===== src/rtl/mem_port_arbiter.sv =====
// mem_port_arbiter: shares one single-port 32-bit main memory between the
// instruction-fetch side (I) and the data side (D). One transaction at a
// time, round-robin on ties, sticky watchdog on transactions that never end.
//
// Requester handshake: a side raises its request (I_READ, or D_READ/D_WRITE)
// with address/data stable and holds it while x_BUSYWAIT is high; the cycle
// x_BUSYWAIT is seen low with the request high is the completion cycle, and
// the requester must drop or change its request at the following rising edge.
// Memory handshake: MEM_READ/MEM_WRITE are held with MEM_ADDRESS and
// MEM_WRITEDATA stable until a rising edge samples MEM_BUSYWAIT low.
module mem_port_arbiter #(
  parameter int unsigned TIMEOUT = 255
) (
  input  logic        CLK,
  input  logic        RESET,
  input  logic        I_READ,
  input  logic [5:0]  I_ADDRESS,
  output logic [31:0] I_READDATA,
  output logic        I_BUSYWAIT,
  input  logic        D_READ,
  input  logic        D_WRITE,
  input  logic [5:0]  D_ADDRESS,
  input  logic [31:0] D_WRITEDATA,
  output logic [31:0] D_READDATA,
  output logic        D_BUSYWAIT,
  output logic        MEM_READ,
  output logic        MEM_WRITE,
  output logic [5:0]  MEM_ADDRESS,
  output logic [31:0] MEM_WRITEDATA,
  input  logic [31:0] MEM_READDATA,
  input  logic        MEM_BUSYWAIT,
  output logic        ERROR,
  output logic [2:0]  state_dbg
);

  typedef enum logic [2:0] {
    IDLE      = 3'd0,
    GRANT_I   = 3'd1,
    GRANT_D   = 3'd2,
    RELEASE_I = 3'd3,
    RELEASE_D = 3'd4
  } state_t;

  localparam logic [9:0] TIMEOUT_CNT = 10'(TIMEOUT);

  state_t     state;
  state_t     state_nxt;
  logic       grant_i;
  logic       grant_d;
  logic       in_grant;
  logic       done;
  logic       d_req;
  logic       last_grant_d;  // 0: I was granted last (so D wins the next tie)
  logic       op_write;
  logic [9:0] wd_cnt;

  assign d_req    = D_READ | D_WRITE;
  assign in_grant = (state == GRANT_I) || (state == GRANT_D);
  assign done     = in_grant && !MEM_BUSYWAIT;

  // Strobes decode straight from state so an async reset drops them at once.
  assign MEM_READ   = in_grant && !op_write;
  assign MEM_WRITE  = in_grant && op_write;
  assign I_BUSYWAIT = I_READ && (state != RELEASE_I);
  assign D_BUSYWAIT = d_req && (state != RELEASE_D);
  assign state_dbg  = state;

  // State register.
  always_ff @(posedge CLK or posedge RESET) begin
    if (RESET) state <= IDLE;
    else       state <= state_nxt;
  end

  // Next-state and grant decision; round-robin on simultaneous requests.
  always_comb begin
    state_nxt = state;
    grant_i   = 1'b0;
    grant_d   = 1'b0;
    case (state)
      IDLE: begin
        if (I_READ && d_req) begin
          grant_d = !last_grant_d;
          grant_i = last_grant_d;
        end else begin
          grant_d = d_req;
          grant_i = I_READ;
        end
        if (grant_d)      state_nxt = GRANT_D;
        else if (grant_i) state_nxt = GRANT_I;
      end
      GRANT_I:   if (!MEM_BUSYWAIT) state_nxt = RELEASE_I;
      GRANT_D:   if (!MEM_BUSYWAIT) state_nxt = RELEASE_D;
      RELEASE_I: state_nxt = IDLE;
      RELEASE_D: state_nxt = IDLE;
      default:   state_nxt = IDLE;
    endcase
  end

  // Latch the granted request; requester inputs are ignored afterwards.
  always_ff @(posedge CLK or posedge RESET) begin
    if (RESET) begin
      MEM_ADDRESS   <= 6'd0;
      MEM_WRITEDATA <= 32'd0;
      op_write      <= 1'b0;
      last_grant_d  <= 1'b0;
    end else if (grant_i || grant_d) begin
      MEM_ADDRESS  <= grant_d ? D_ADDRESS : I_ADDRESS;
      if (grant_d) MEM_WRITEDATA <= D_WRITEDATA;
      op_write     <= grant_d && D_WRITE;
      last_grant_d <= grant_d;
    end
  end

  // Capture read data on completion; held until the same side's next read.
  always_ff @(posedge CLK or posedge RESET) begin
    if (RESET) begin
      I_READDATA <= 32'd0;
      D_READDATA <= 32'd0;
    end else if (done && !op_write) begin
      if (state == GRANT_I) I_READDATA <= MEM_READDATA;
      else                  D_READDATA <= MEM_READDATA;
    end
  end

  // Watchdog: count busy GRANT cycles; completion at TIMEOUT-1 never flags.
  always_ff @(posedge CLK or posedge RESET) begin
    if (RESET) begin
      wd_cnt <= 10'd0;
      ERROR  <= 1'b0;
    end else if (grant_i || grant_d) begin
      wd_cnt <= 10'd0;
    end else if (in_grant && MEM_BUSYWAIT) begin
      if (wd_cnt != 10'h3FF) wd_cnt <= wd_cnt + 10'd1;
      if (wd_cnt + 10'd1 == TIMEOUT_CNT) ERROR <= 1'b1;
    end
  end

endmodule

===== config.mk =====
export PLATFORM = ihp-sg13g2
export DESIGN_NAME = mem_port_arbiter
export DESIGN_NICKNAME = d
export VERILOG_FILES = /design/src/rtl/mem_port_arbiter.sv
export SDC_FILE = /design/constraint.sdc
export NUM_CORES = 1
export LEC_CHECK = 0
export BUFFER_PORTS_ARGS = -buffer_cell sg13g2_buf_2
export CAP_MARGIN = 20
export CORE_MARGIN = 22
export CORE_UTILIZATION = 51
export CTS_BUF_LIST = sg13g2_buf_4 sg13g2_buf_8
export CTS_CLUSTER_SIZE = 5
export DETAILED_ROUTE_END_ITERATION = 7
export PLACE_DENSITY = 0.82
export SYNTH_ARGS = -nofsm -noshare
export SYNTH_HDL_FRONTEND = slang
export SYNTH_SLANG_ARGS = --single-unit

===== constraint.sdc =====
create_clock -name CLK -period 3.2 [get_ports CLK]
set_input_delay 0.16 -clock CLK [delete_from_list [all_inputs] [get_ports CLK]]
set_output_delay 0.16 -clock CLK [all_outputs]
set_load 0.02 [all_outputs]

==> results of run 1 <==
==> layout by cell type, fill, tap and decap left out, types with 2 or more instances in the layout <==
cell,netlist,final
and2_1,8,8
buf_1,1,33
nor3_1,6,6
nor2_1,8,8
buf_2,7,192
nand2b_1,2,2
dfrbpq_1,118,118
mux2_1,110,110
nor2b_1,3,3
nand3_1,6,6
nand2_1,5,5
a21oi_1,9,9
buf_8,7,16
and4_1,4,4
o21ai_1,6,6
and3_1,4,4
inv_1,7,17
nor3_2,2,2
nand4_1,2,2
dlygate4sd3_1,0,70
buf_4,2,33
==> kinds of logic (layout without fill, tap and decap cells) <==
family,Yosys count,in the layout,synth area share [%]
flip-flops,118,118,65.0
multiplexers,110,110,22.4
AO/OA/AOI/OAI,17,17,1.84
AND/OR/NAND/NOR,54,54,5.98
XOR/XNOR,2,2,0.326
buffers and inverters,26,361,4.43
==> worst min-delay path by stage <==
| stage | end |
|---|---|
| after global routing | MEM_ADDRESS[4]$_DFFE_PP0P_ |
| after detailed placement | ERROR$_DFFE_PP0P_ |
| after CTS | MEM_ADDRESS[4]$_DFFE_PP0P_ |
| after global placement | ERROR$_DFFE_PP0P_ |
| final | MEM_ADDRESS[4]$_DFFE_PP0P_ |
| after floorplan | op_write$_DFFE_PP0P_ |
==> power groups by stage <==
stage,combinational (mW),sequential (mW),clock [mW]
final,1.95,3.19,1.21
after global placement,1.84,3.17,0
after detailed placement,1.88,3.19,0
after floorplan,0.879,3.51,0
after CTS,1.93,3.18,1.21
after global routing,2.07,3.25,1.29
==> per-stage QoR <==
step                      util (%)  instance area (sq um)  std cells  power, mW  hold slack, ns
final                         74.4                  12600        662       6.36          0.0271
after CTS                     74.0                  12500        658       6.32          0.0129
after floorplan                  -                   8890        327       4.39           0.270
after global placement        62.2                  10500        533       5.00           0.270
after detailed placement      62.2                  10500        533       5.06           0.273
after global routing          74.4                  12600        662       6.60         0.00346
==> repair_timing <==
item | in CTS | in global routing
endpoints found under the hold margin | 100 | 2
resized for setup | 0 | 0
endpoints found under the setup margin | 0 | 0
hold buffers | 66 | 4
==> worst min-delay path, delay by kind of cell <==
kind | cells | cell delay (ns)
buffers and inverters | 1 | 0.05
multiplexers | 2 | 0.16
==> sequential cells by signal, indices dropped and copies added (netlist names) <==
register       count
D_READDATA        32
I_READDATA        32
MEM_WRITEDATA     32
wd_cnt            10
MEM_ADDRESS        6
state_dbg          3
ERROR              1
last_grant_d       1
op_write           1
==> routing by layer <==
layer / GRT usage (%) / part of all wire [%] / vias to the layer above
Metal1: - / - / 1915
Metal2: 25.7 / 55 / 1840
Metal3: 15.1 / 44 / 74
Metal4: 0 / 1.3 / 0
Metal5: 0 / 0 / -
==> layout make-up <==
type | count | area (sq um)
clock buffers | 49 | 856
clock inverters | 10 | 54.4
fillers | 639 | 4330
inverters | 7 | 38.1
multi-input cells | 183 | 2720
flip-flops and latches | 118 | 5780
repair buffers | 295 | 3120
==> qor.json, run 1 <==
{
  "routedWlPerCell_um": 34.2,
  "ys_ff_latch": 118,
  "cp_slowest_stage_delay_ns": 0.31,
  "r2r.worst_path.cells": 6,
  "die_area_sq_um": 31000,
  "synth.yosys.warnings": 1,
  "dieHeight_um": 176,
  "postSynthNetCount": 409,
  "core_area_sq_um": 16900,
  "worst_ir_drop_vdd_uv": 4260,
  "cell_types_with_the_largest_area_share_after_synthesis": "dfrbpq_1, mux2_1, buf_8",
  "num_antenna_cells": 0,
  "violations": "max-fanout violations",
  "yosysSeqAreaShare_pct": 65.0,
  "slew-limit-headroom_pct": 85.9,
  "min_path_cells": 3,
  "cp.buffers_inverters": 3,
  "run_status": "finished with violations",
  "floorplan.initialDensity_pct": 52.6,
  "unrepaired_setup_endpoints_after_global_routing": "false",
  "post-cts-setup-buffers": 0,
  "slowest_stage": "nand3_1",
  "antenna_found_initial": 0,
  "p_clk_share_pct": 19.0,
  "synthMostInstantiatedCell": "dfrbpq_1",
  "drcViolationCount": 0,
  "r2r_slack_ns": 1.62,
  "slew_viol_final": 0,
  "worst_slack_ns": 1.62,
  "seq_power_share_pct": 50.3,
  "post_synth_num_cell_types": 29,
  "setup_violations": 0,
  "detail_route.iter0.violations": 196,
  "crit_chain": "buf_1 > nor2_1 > nand3_1 > buf_1 > buf_1 > mux2_1",
  "netlist.top_cell.by_area": "dfrbpq_1",
  "worstSetupStartpointType": "flip-flop",
  "crit_type": "reg2reg",
  "worst_clock_skew_ns": 0.00692,
  "synth-main-ff-cell": "dfrbpq_1",
  "reg2reg_to": "I_READDATA[25]$_DFFE_PP0P_",
  "post-route-min-period_ns": 1.58,
  "post_synth_inst_count": 327,
  "post-route-period-util_pct": 49.2,
  "floorplan.rows": 34,
  "syn_area_sq_um": 8890,
  "route.antenna.remaining_nets": 0,
  "report.final.hold_viol_count": 0,
  "layout-drive-gt1-share_pct": 37.0,
  "drt-vias-per-instance": 5.78,
  "metal3WireLength_um": 9890,
  "comb_power_share_pct": 30.7,
  "swShare_pct": 27.1,
  "synth_top_area_share_pct": 65.0,
  "cp_data_arrival_time_ns": 1.87,
  "synth.avg_cell_area_sq_um": 27.2,
  "worst_setup_endpoint": "I_READDATA[25]$_DFFE_PP0P_",
  "hold_start": "I_ADDRESS[4]",
  "grt_max_degree": 17,
  "cap_viol_max_count": 0,
  "num-nets-final": 736,
  "placement.setup.worst_slack_ns": 1.61,
  "global_route_wire_length_before_repair_um": 33400,
  "gpl.final_weighted_congestion": 0.623,
  "clock_sinks": 118,
  "tns_ns": 0,
  "metal2_routed_length_um": 12500,
  "numCtsBuffers": 49,
  "die_width_um": 176,
  "clkLatencyLatePin_ns": 0.42,
  "critical_path_depth": 6,
  "clock_tree_buf_depth": 3,
  "pwr_density_cell_nw_per_um2": 506,
  "leakage_nw": 394,
  "tightest_slew_ns": 0.353,
  "synth_top_cells_by_count": "dfrbpq_1, mux2_1, a21oi_1, and2_1, nor2_1",
  "num_vias": 3829,
  "placement.io_buffers": 191,
  "cts.reportedPaths.clkPinSlew_ns": 0.04,
  "drt-total-wl_um": 22600,
  "worst_setup_path_end_kind": "flip-flop",
  "critical_path.top_delay_family": "buffers and inverters",
  "via_count_of_the_first_global_routing_pass": 4115,
  "clock_tree_from_tritoncts": "done",
  "nWellTaps": 0,
  "worst_ep_required_time_ns": 3.49,
  "grt_usage_pct": 9.88,
  "net_switching_power_figure_mw": 1.72,
  "drt-pass1-iter-count": 4,
  "crit_start": "state_dbg[2]$_DFFE_PP0P_",
  "fmaxAchievable_ghz": 0.635,
  "power_report.internal_total_mw": 4.63,
  "post-dp-hpwl_um": 15700,
  "grt_remaining_overflow": 0,
  "max_fanout_violation_count": 1,
  "clock_tree.root_cell": "buf_4",
  "area_growth_syn_to_layout_pct": 41.4,
  "metal4_wirelength_um": 297,
  "critical_path.reg2reg.startpoint": "state_dbg[2]$_DFFE_PP0P_",
  "holdCritPathClass": "in2reg",
  "critical_path.max_fanout": 8,
  "timing.critical_path.mode_cell": "buf_1",
  "floorplan.io_pins": 192,
  "ctsHtreeMaxLevel": 5
}
Power figures use the tool's default switching activity.
==> run 2: changes to the inputs <==
==> constraint.sdc (replaced) <==
create_clock -name CLK -period 1.6 [get_ports CLK]
set_input_delay 0.08 -clock CLK [delete_from_list [all_inputs] [get_ports CLK]]
set_output_delay 0.08 -clock CLK [all_outputs]
set_load 0.02 [all_outputs]
==> qor.json, run 2 (same netlist as run 1, synthesis figures left out) <==
{
  "fmaxAchievable_ghz": 0.715,
  "grt_remaining_overflow": 0,
  "via_count_of_the_first_global_routing_pass": 4249,
  "worst_clock_skew_ns": 0.0106,
  "cap_viol_max_count": 0,
  "numCtsBuffers": 49,
  "clock_tree_buf_depth": 3,
  "clkLatencyLatePin_ns": 0.42,
  "cp_slowest_stage_delay_ns": 0.27,
  "crit_start": "state_dbg[0]$_DFFE_PP0P_",
  "die_width_um": 176,
  "slowest_stage": "dfrbpq_1",
  "pwr_density_cell_nw_per_um2": 991,
  "cp_data_arrival_time_ns": 1.32,
  "gpl.final_weighted_congestion": 0.618,
  "tightest_slew_ns": 0.267,
  "crit_type": "reg2out",
  "critical_path_depth": 5,
  "grt_max_degree": 17,
  "dieHeight_um": 176,
  "drt-total-wl_um": 23000,
  "worst_setup_path_end_kind": "output port",
  "detail_route.iter0.violations": 158,
  "crit_chain": "buf_1 > xnor2_1 > nor2_1 > and2_1 > buf_2",
  "worstSetupStartpointType": "flip-flop",
  "critical_path.reg2reg.startpoint": "state_dbg[1]$_DFFE_PP0P_",
  "clock_tree_from_tritoncts": "done",
  "holdCritPathClass": "in2reg",
  "slew_viol_final": 0,
  "max_fanout_violation_count": 1,
  "post-dp-hpwl_um": 15700,
  "slew-limit-headroom_pct": 89.4,
  "worst_ir_drop_vdd_uv": 14300,
  "floorplan.io_pins": 192,
  "cp.buffers_inverters": 2,
  "fill_cells": 615,
  "post-route-period-util_pct": 87.4,
  "unrepaired_setup_endpoints_after_global_routing": "false",
  "violations": "max-fanout violations",
  "num-nets-final": 760,
  "clock_tree.root_cell": "buf_4",
  "setup_violations": 0,
  "layout_common_cells": "buf_2, dfrbpq_1, mux2_1, dlygate4sd3_1, buf_1",
  "layout-drive-gt1-share_pct": 36.4,
  "run_status": "finished with violations",
  "worst_setup_endpoint": "MEM_WRITE",
  "post-route-min-period_ns": 1.40,
  "finalPower_mw": 12.8,
  "num_antenna_cells": 0,
  "area_growth_syn_to_layout_pct": 44.7,
  "largestRegisters": "D_READDATA (32), I_READDATA (32), MEM_WRITEDATA (32)",
  "floorplan.rows": 34,
  "drcViolationCount": 0,
  "core_area_sq_um": 16900,
  "report.final.hold_viol_count": 0,
  "ctsHtreeMaxLevel": 5,
  "die_area_sq_um": 31000,
  "critical_path.top_delay_family": "simple AND/OR/NAND/NOR gates",
  "num_vias": 3965,
  "cts.reportedPaths.clkPinSlew_ns": 0.04,
  "drt-vias-per-instance": 5.78,
  "routedWlPerCell_um": 33.6,
  "r2r_slack_ns": 0.29,
  "r2r.worst_path.cells": 5,
  "antenna_found_initial": 0,
  "layout.cells.most_common": "buf_2",
  "leakage_nw": 386,
  "drt-pass1-iter-count": 4,
  "critical_path.max_fanout": 8,
  "clock_sinks": 118,
  "worst_ep_required_time_ns": 1.52,
  "floorplan.initialDensity_pct": 52.6,
  "postCtsResizedCells": 0,
  "nWellTaps": 0,
  "reg2reg_to": "wd_cnt[6]$_DFFE_PP0P_",
  "placement.io_buffers": 191,
  "route.antenna.remaining_nets": 0,
  "tns_ns": 0,
  "grt_usage_pct": 9.99,
  "global_route_wire_length_before_repair_um": 33800
}
[run 2: tightest hold or removal path: stages]
cell	delay, ns
dlygate4sd3_1	0.35
buf_2	0.08
mux2_1	0.09
[run 2: where the power goes]
part           internal, mW  switching (mW)
Clock                  1.50           0.921
Combinational          1.97            1.98
Sequential             5.86           0.530
Total                  9.32            3.43
[run 2: per-stage QoR]
stage	util, %	std cells	hold slack [ns]	worst slack [ns]	cell area, sq um
2_1_floorplan	-	327	0.190	0.278	8900
3_3_place_gp	62.8	545	0.273	0.359	10600
3_5_place_dp	62.8	545	0.275	0.326	10600
4_1_cts	76.1	686	0.203	0.189	12900
5_1_grt	76.1	686	0.189	0.0745	12900
6_report	76.1	686	0.221	0.202	12900
[run 2: how the worst min path moves through the flow]
stage | slack [ns] | end | from | cells past startpoint
6_report | 0.22 | I_READDATA[22]$_DFFE_PP0P_ | MEM_READDATA[22] | 3
5_1_grt | 0.19 | MEM_WRITEDATA[24]$_DFFE_PP0P_ | D_WRITEDATA[24] | 3
4_1_cts | 0.20 | MEM_WRITEDATA[22]$_DFFE_PP0P_ | D_WRITEDATA[22] | 3
3_5_place_dp | 0.28 | MEM_WRITEDATA[9]$_DFFE_PP0P_ | D_WRITEDATA[9] | 2
3_3_place_gp | 0.27 | MEM_WRITEDATA[28]$_DFFE_PP0P_ | D_WRITEDATA[28] | 2
2_1_floorplan | 0.19 | op_write$_DFFE_PP0P_ | D_WRITE | 2
[run 2: metal layers]
metal   track usage (%)  vias to the layer above  routed length, um
Metal1                -                     1969                  -
Metal3             15.1                      102               9860
Metal4            0.250                        3                640
Metal2             25.8                     1891              12500
Metal5                0                        -                  6
[run 2: layout make-up]
cell class / instances / area [sq um] / area share (%)
sequential: 118 / 5780 / 44.9
clock buffer: 49 / 856 / 6.65
clock inverter: 10 / 54.4 / 0.423
multi-input combinational: 183 / 2720 / 21.1
timing repair buffer: 319 / 3420 / 26.6
inverter: 7 / 39.9 / 0.310
[run 2: repair_timing]
item	in CTS	in global routing
hold buffers	82	0
setup buffers	0	0
hold endpoints to repair	111	0
==> run 3: changes to the inputs <==
--- a/config.mk
+++ b/config.mk
@@ -8,11 +8,11 @@
 export BUFFER_PORTS_ARGS = -buffer_cell sg13g2_buf_2
 export CAP_MARGIN = 20
 export CORE_MARGIN = 22
-export CORE_UTILIZATION = 51
+export CORE_UTILIZATION = 40
 export CTS_BUF_LIST = sg13g2_buf_4 sg13g2_buf_8
 export CTS_CLUSTER_SIZE = 5
 export DETAILED_ROUTE_END_ITERATION = 7
-export PLACE_DENSITY = 0.82
+export PLACE_DENSITY = 0.66
 export SYNTH_ARGS = -nofsm -noshare
 export SYNTH_HDL_FRONTEND = slang
 export SYNTH_SLANG_ARGS = --single-unit
==> qor.json, run 3 (same netlist as run 1, synthesis figures left out) <==
{
  "crit_start": "state_dbg[0]$_DFFE_PP0P_",
  "num-nets-final": 743,
  "detailed_place.area_sq_um": 10600,
  "clock_tree_buf_depth": 3,
  "core_area_sq_um": 21900,
  "floorplan.initialDensity_pct": 40.5,
  "cts.reportedPaths.clkPinSlew_ns": 0.02,
  "floorplan.io_pins": 192,
  "layout_common_cells": "buf_2, dfrbpq_1, mux2_1, dlygate4sd3_1, buf_8",
  "tightest_slew_ns": 0.277,
  "clock_tree_from_tritoncts": "done",
  "worst_ir_drop_vdd_uv": 7620,
  "fmaxAchievable_ghz": 0.758,
  "post-route-period-util_pct": 82.5,
  "r2r_slack_ns": 0.33,
  "worst_ep_required_time_ns": 1.52,
  "cap_viol_max_count": 0,
  "die_width_um": 193,
  "drt-total-wl_um": 21100,
  "detail_route.iter0.violations": 133,
  "post-route-min-period_ns": 1.32,
  "global_route_wire_length_before_repair_um": 30600,
  "pwr_density_cell_nw_per_um2": 1050,
  "reg2reg_to": "D_READDATA[28]$_DFFE_PP0P_",
  "holdCritPathClass": "in2reg",
  "gpl.final_weighted_congestion": 0.587,
  "slew-limit-headroom_pct": 88.9,
  "layout-drive-gt1-share_pct": 37.8,
  "tns_ns": 0,
  "antenna_found_initial": 0,
  "numCtsBuffers": 49,
  "max_fanout_violation_count": 1,
  "largestRegisters": "D_READDATA (32), I_READDATA (32), MEM_WRITEDATA (32)",
  "r2r.worst_path.cells": 6,
  "worst_setup_path_end_kind": "output port",
  "ctsHtreeMaxLevel": 5,
  "run_status": "finished with violations",
  "crit_type": "reg2out",
  "layout.cells.most_common": "buf_2",
  "clkLatencyLatePin_ns": 0.29,
  "unrepaired_setup_endpoints_after_global_routing": "false",
  "area_growth_syn_to_layout_pct": 45.0,
  "nWellTaps": 0,
  "num_vias": 3627,
  "leakage_nw": 695,
  "clock_sinks": 118,
  "worst_clock_skew_ns": 0.00398,
  "num_antenna_cells": 0,
  "worstSetupStartpointType": "flip-flop",
  "hold_start": "MEM_BUSYWAIT",
  "setup_violations": 0,
  "post-dp-hpwl_um": 15700,
  "slew_viol_final": 0,
  "report.final.hold_viol_count": 0,
  "route.antenna.remaining_nets": 0,
  "hold_slack_ns": 0.0151,
  "min_path_cells": 3,
  "postCtsResizedCells": 0,
  "drt-vias-per-instance": 5.42,
  "floorplan.rows": 39,
  "die_area_sq_um": 37300,
  "drcViolationCount": 0,
  "post-route-cell-area_sq_um": 12900,
  "worst_setup_endpoint": "MEM_WRITE",
  "grt_usage_pct": 7.47,
  "via_count_of_the_first_global_routing_pass": 4110,
  "violations": "max-fanout violations",
  "clock_tree.root_cell": "buf_8",
  "dieHeight_um": 193,
  "cp_data_arrival_time_ns": 1.24,
  "routedWlPerCell_um": 31.5,
  "critical_path.reg2reg.startpoint": "state_dbg[1]$_DFFE_PP0P_",
  "grt_max_degree": 17,
  "drt-pass1-iter-count": 4,
  "critical_path.max_fanout": 6,
  "grt_remaining_overflow": 0,
  "placement.io_buffers": 191
}
## run 3: critical path: stages (launching register included)
cell	delay, ns
dfrbpq_1	0.24
buf_1	0.17
xnor2_1	0.11
nor2_1	0.17
and2_1	0.15
buf_2	0.11
## run 3: worst min path at each step
stage	to	slack (ns)
finish	ERROR$_DFFE_PP0P_	0.02
global route	ERROR$_DFFE_PP0P_	0.02
CTS	ERROR$_DFFE_PP0P_	0.002
detailed placement	MEM_WRITEDATA[12]$_DFFE_PP0P_	0.27
global placement	MEM_WRITEDATA[9]$_DFFE_PP0P_	0.27
floorplan	op_write$_DFFE_PP0P_	0.19
## run 3: area by class of cell
class,instances,area (sq um)
Sequential cell,118,5780
Timing Repair Buffer,302,3140
Fill cell,1040,9040
Multi-Input combinational cell,183,2720
Inverter,7,39.9
Clock buffer,49,1160
Clock inverter,10,54.4
## run 3: stage by stage
stage                     instances  utilization (%)  setup slack [ns]  total power [mW]
after detailed placement        545             48.4             0.306              10.2
after global routing            669             58.8             0.172              14.0
final                           669             58.8             0.280              13.5
after floorplan                 327                -             0.278              8.77
after global placement          545             48.4             0.363              10.1
after CTS                       669             58.8             0.257              13.6
## run 3: report_power, final
group | total [mW] | internal (mW) | switching [mW]
registers | 6.38 | 5.87 | 0.511
clock network | 3.28 | 2.25 | 1.03
logic | 3.82 | 1.92 | 1.90
total | 13.5 | 10.0 | 3.44
## run 3: what timing repair did
| item | in CTS | in global routing |
|---|---|---|
| hold buffers | 65 | 0 |
| endpoints found under the setup margin | 0 | 0 |
| setup buffers | 0 | 0 |
| endpoints found under the hold margin | 97 | 0 |
## run 3: layer usage
metal	up-vias	global-route usage, %	wire [um]
Metal2	1674	17.3	10700
Metal5	-	0	0
Metal3	20	13.0	10300
Metal4	0	0.0610	97
Metal1	1933	-	-
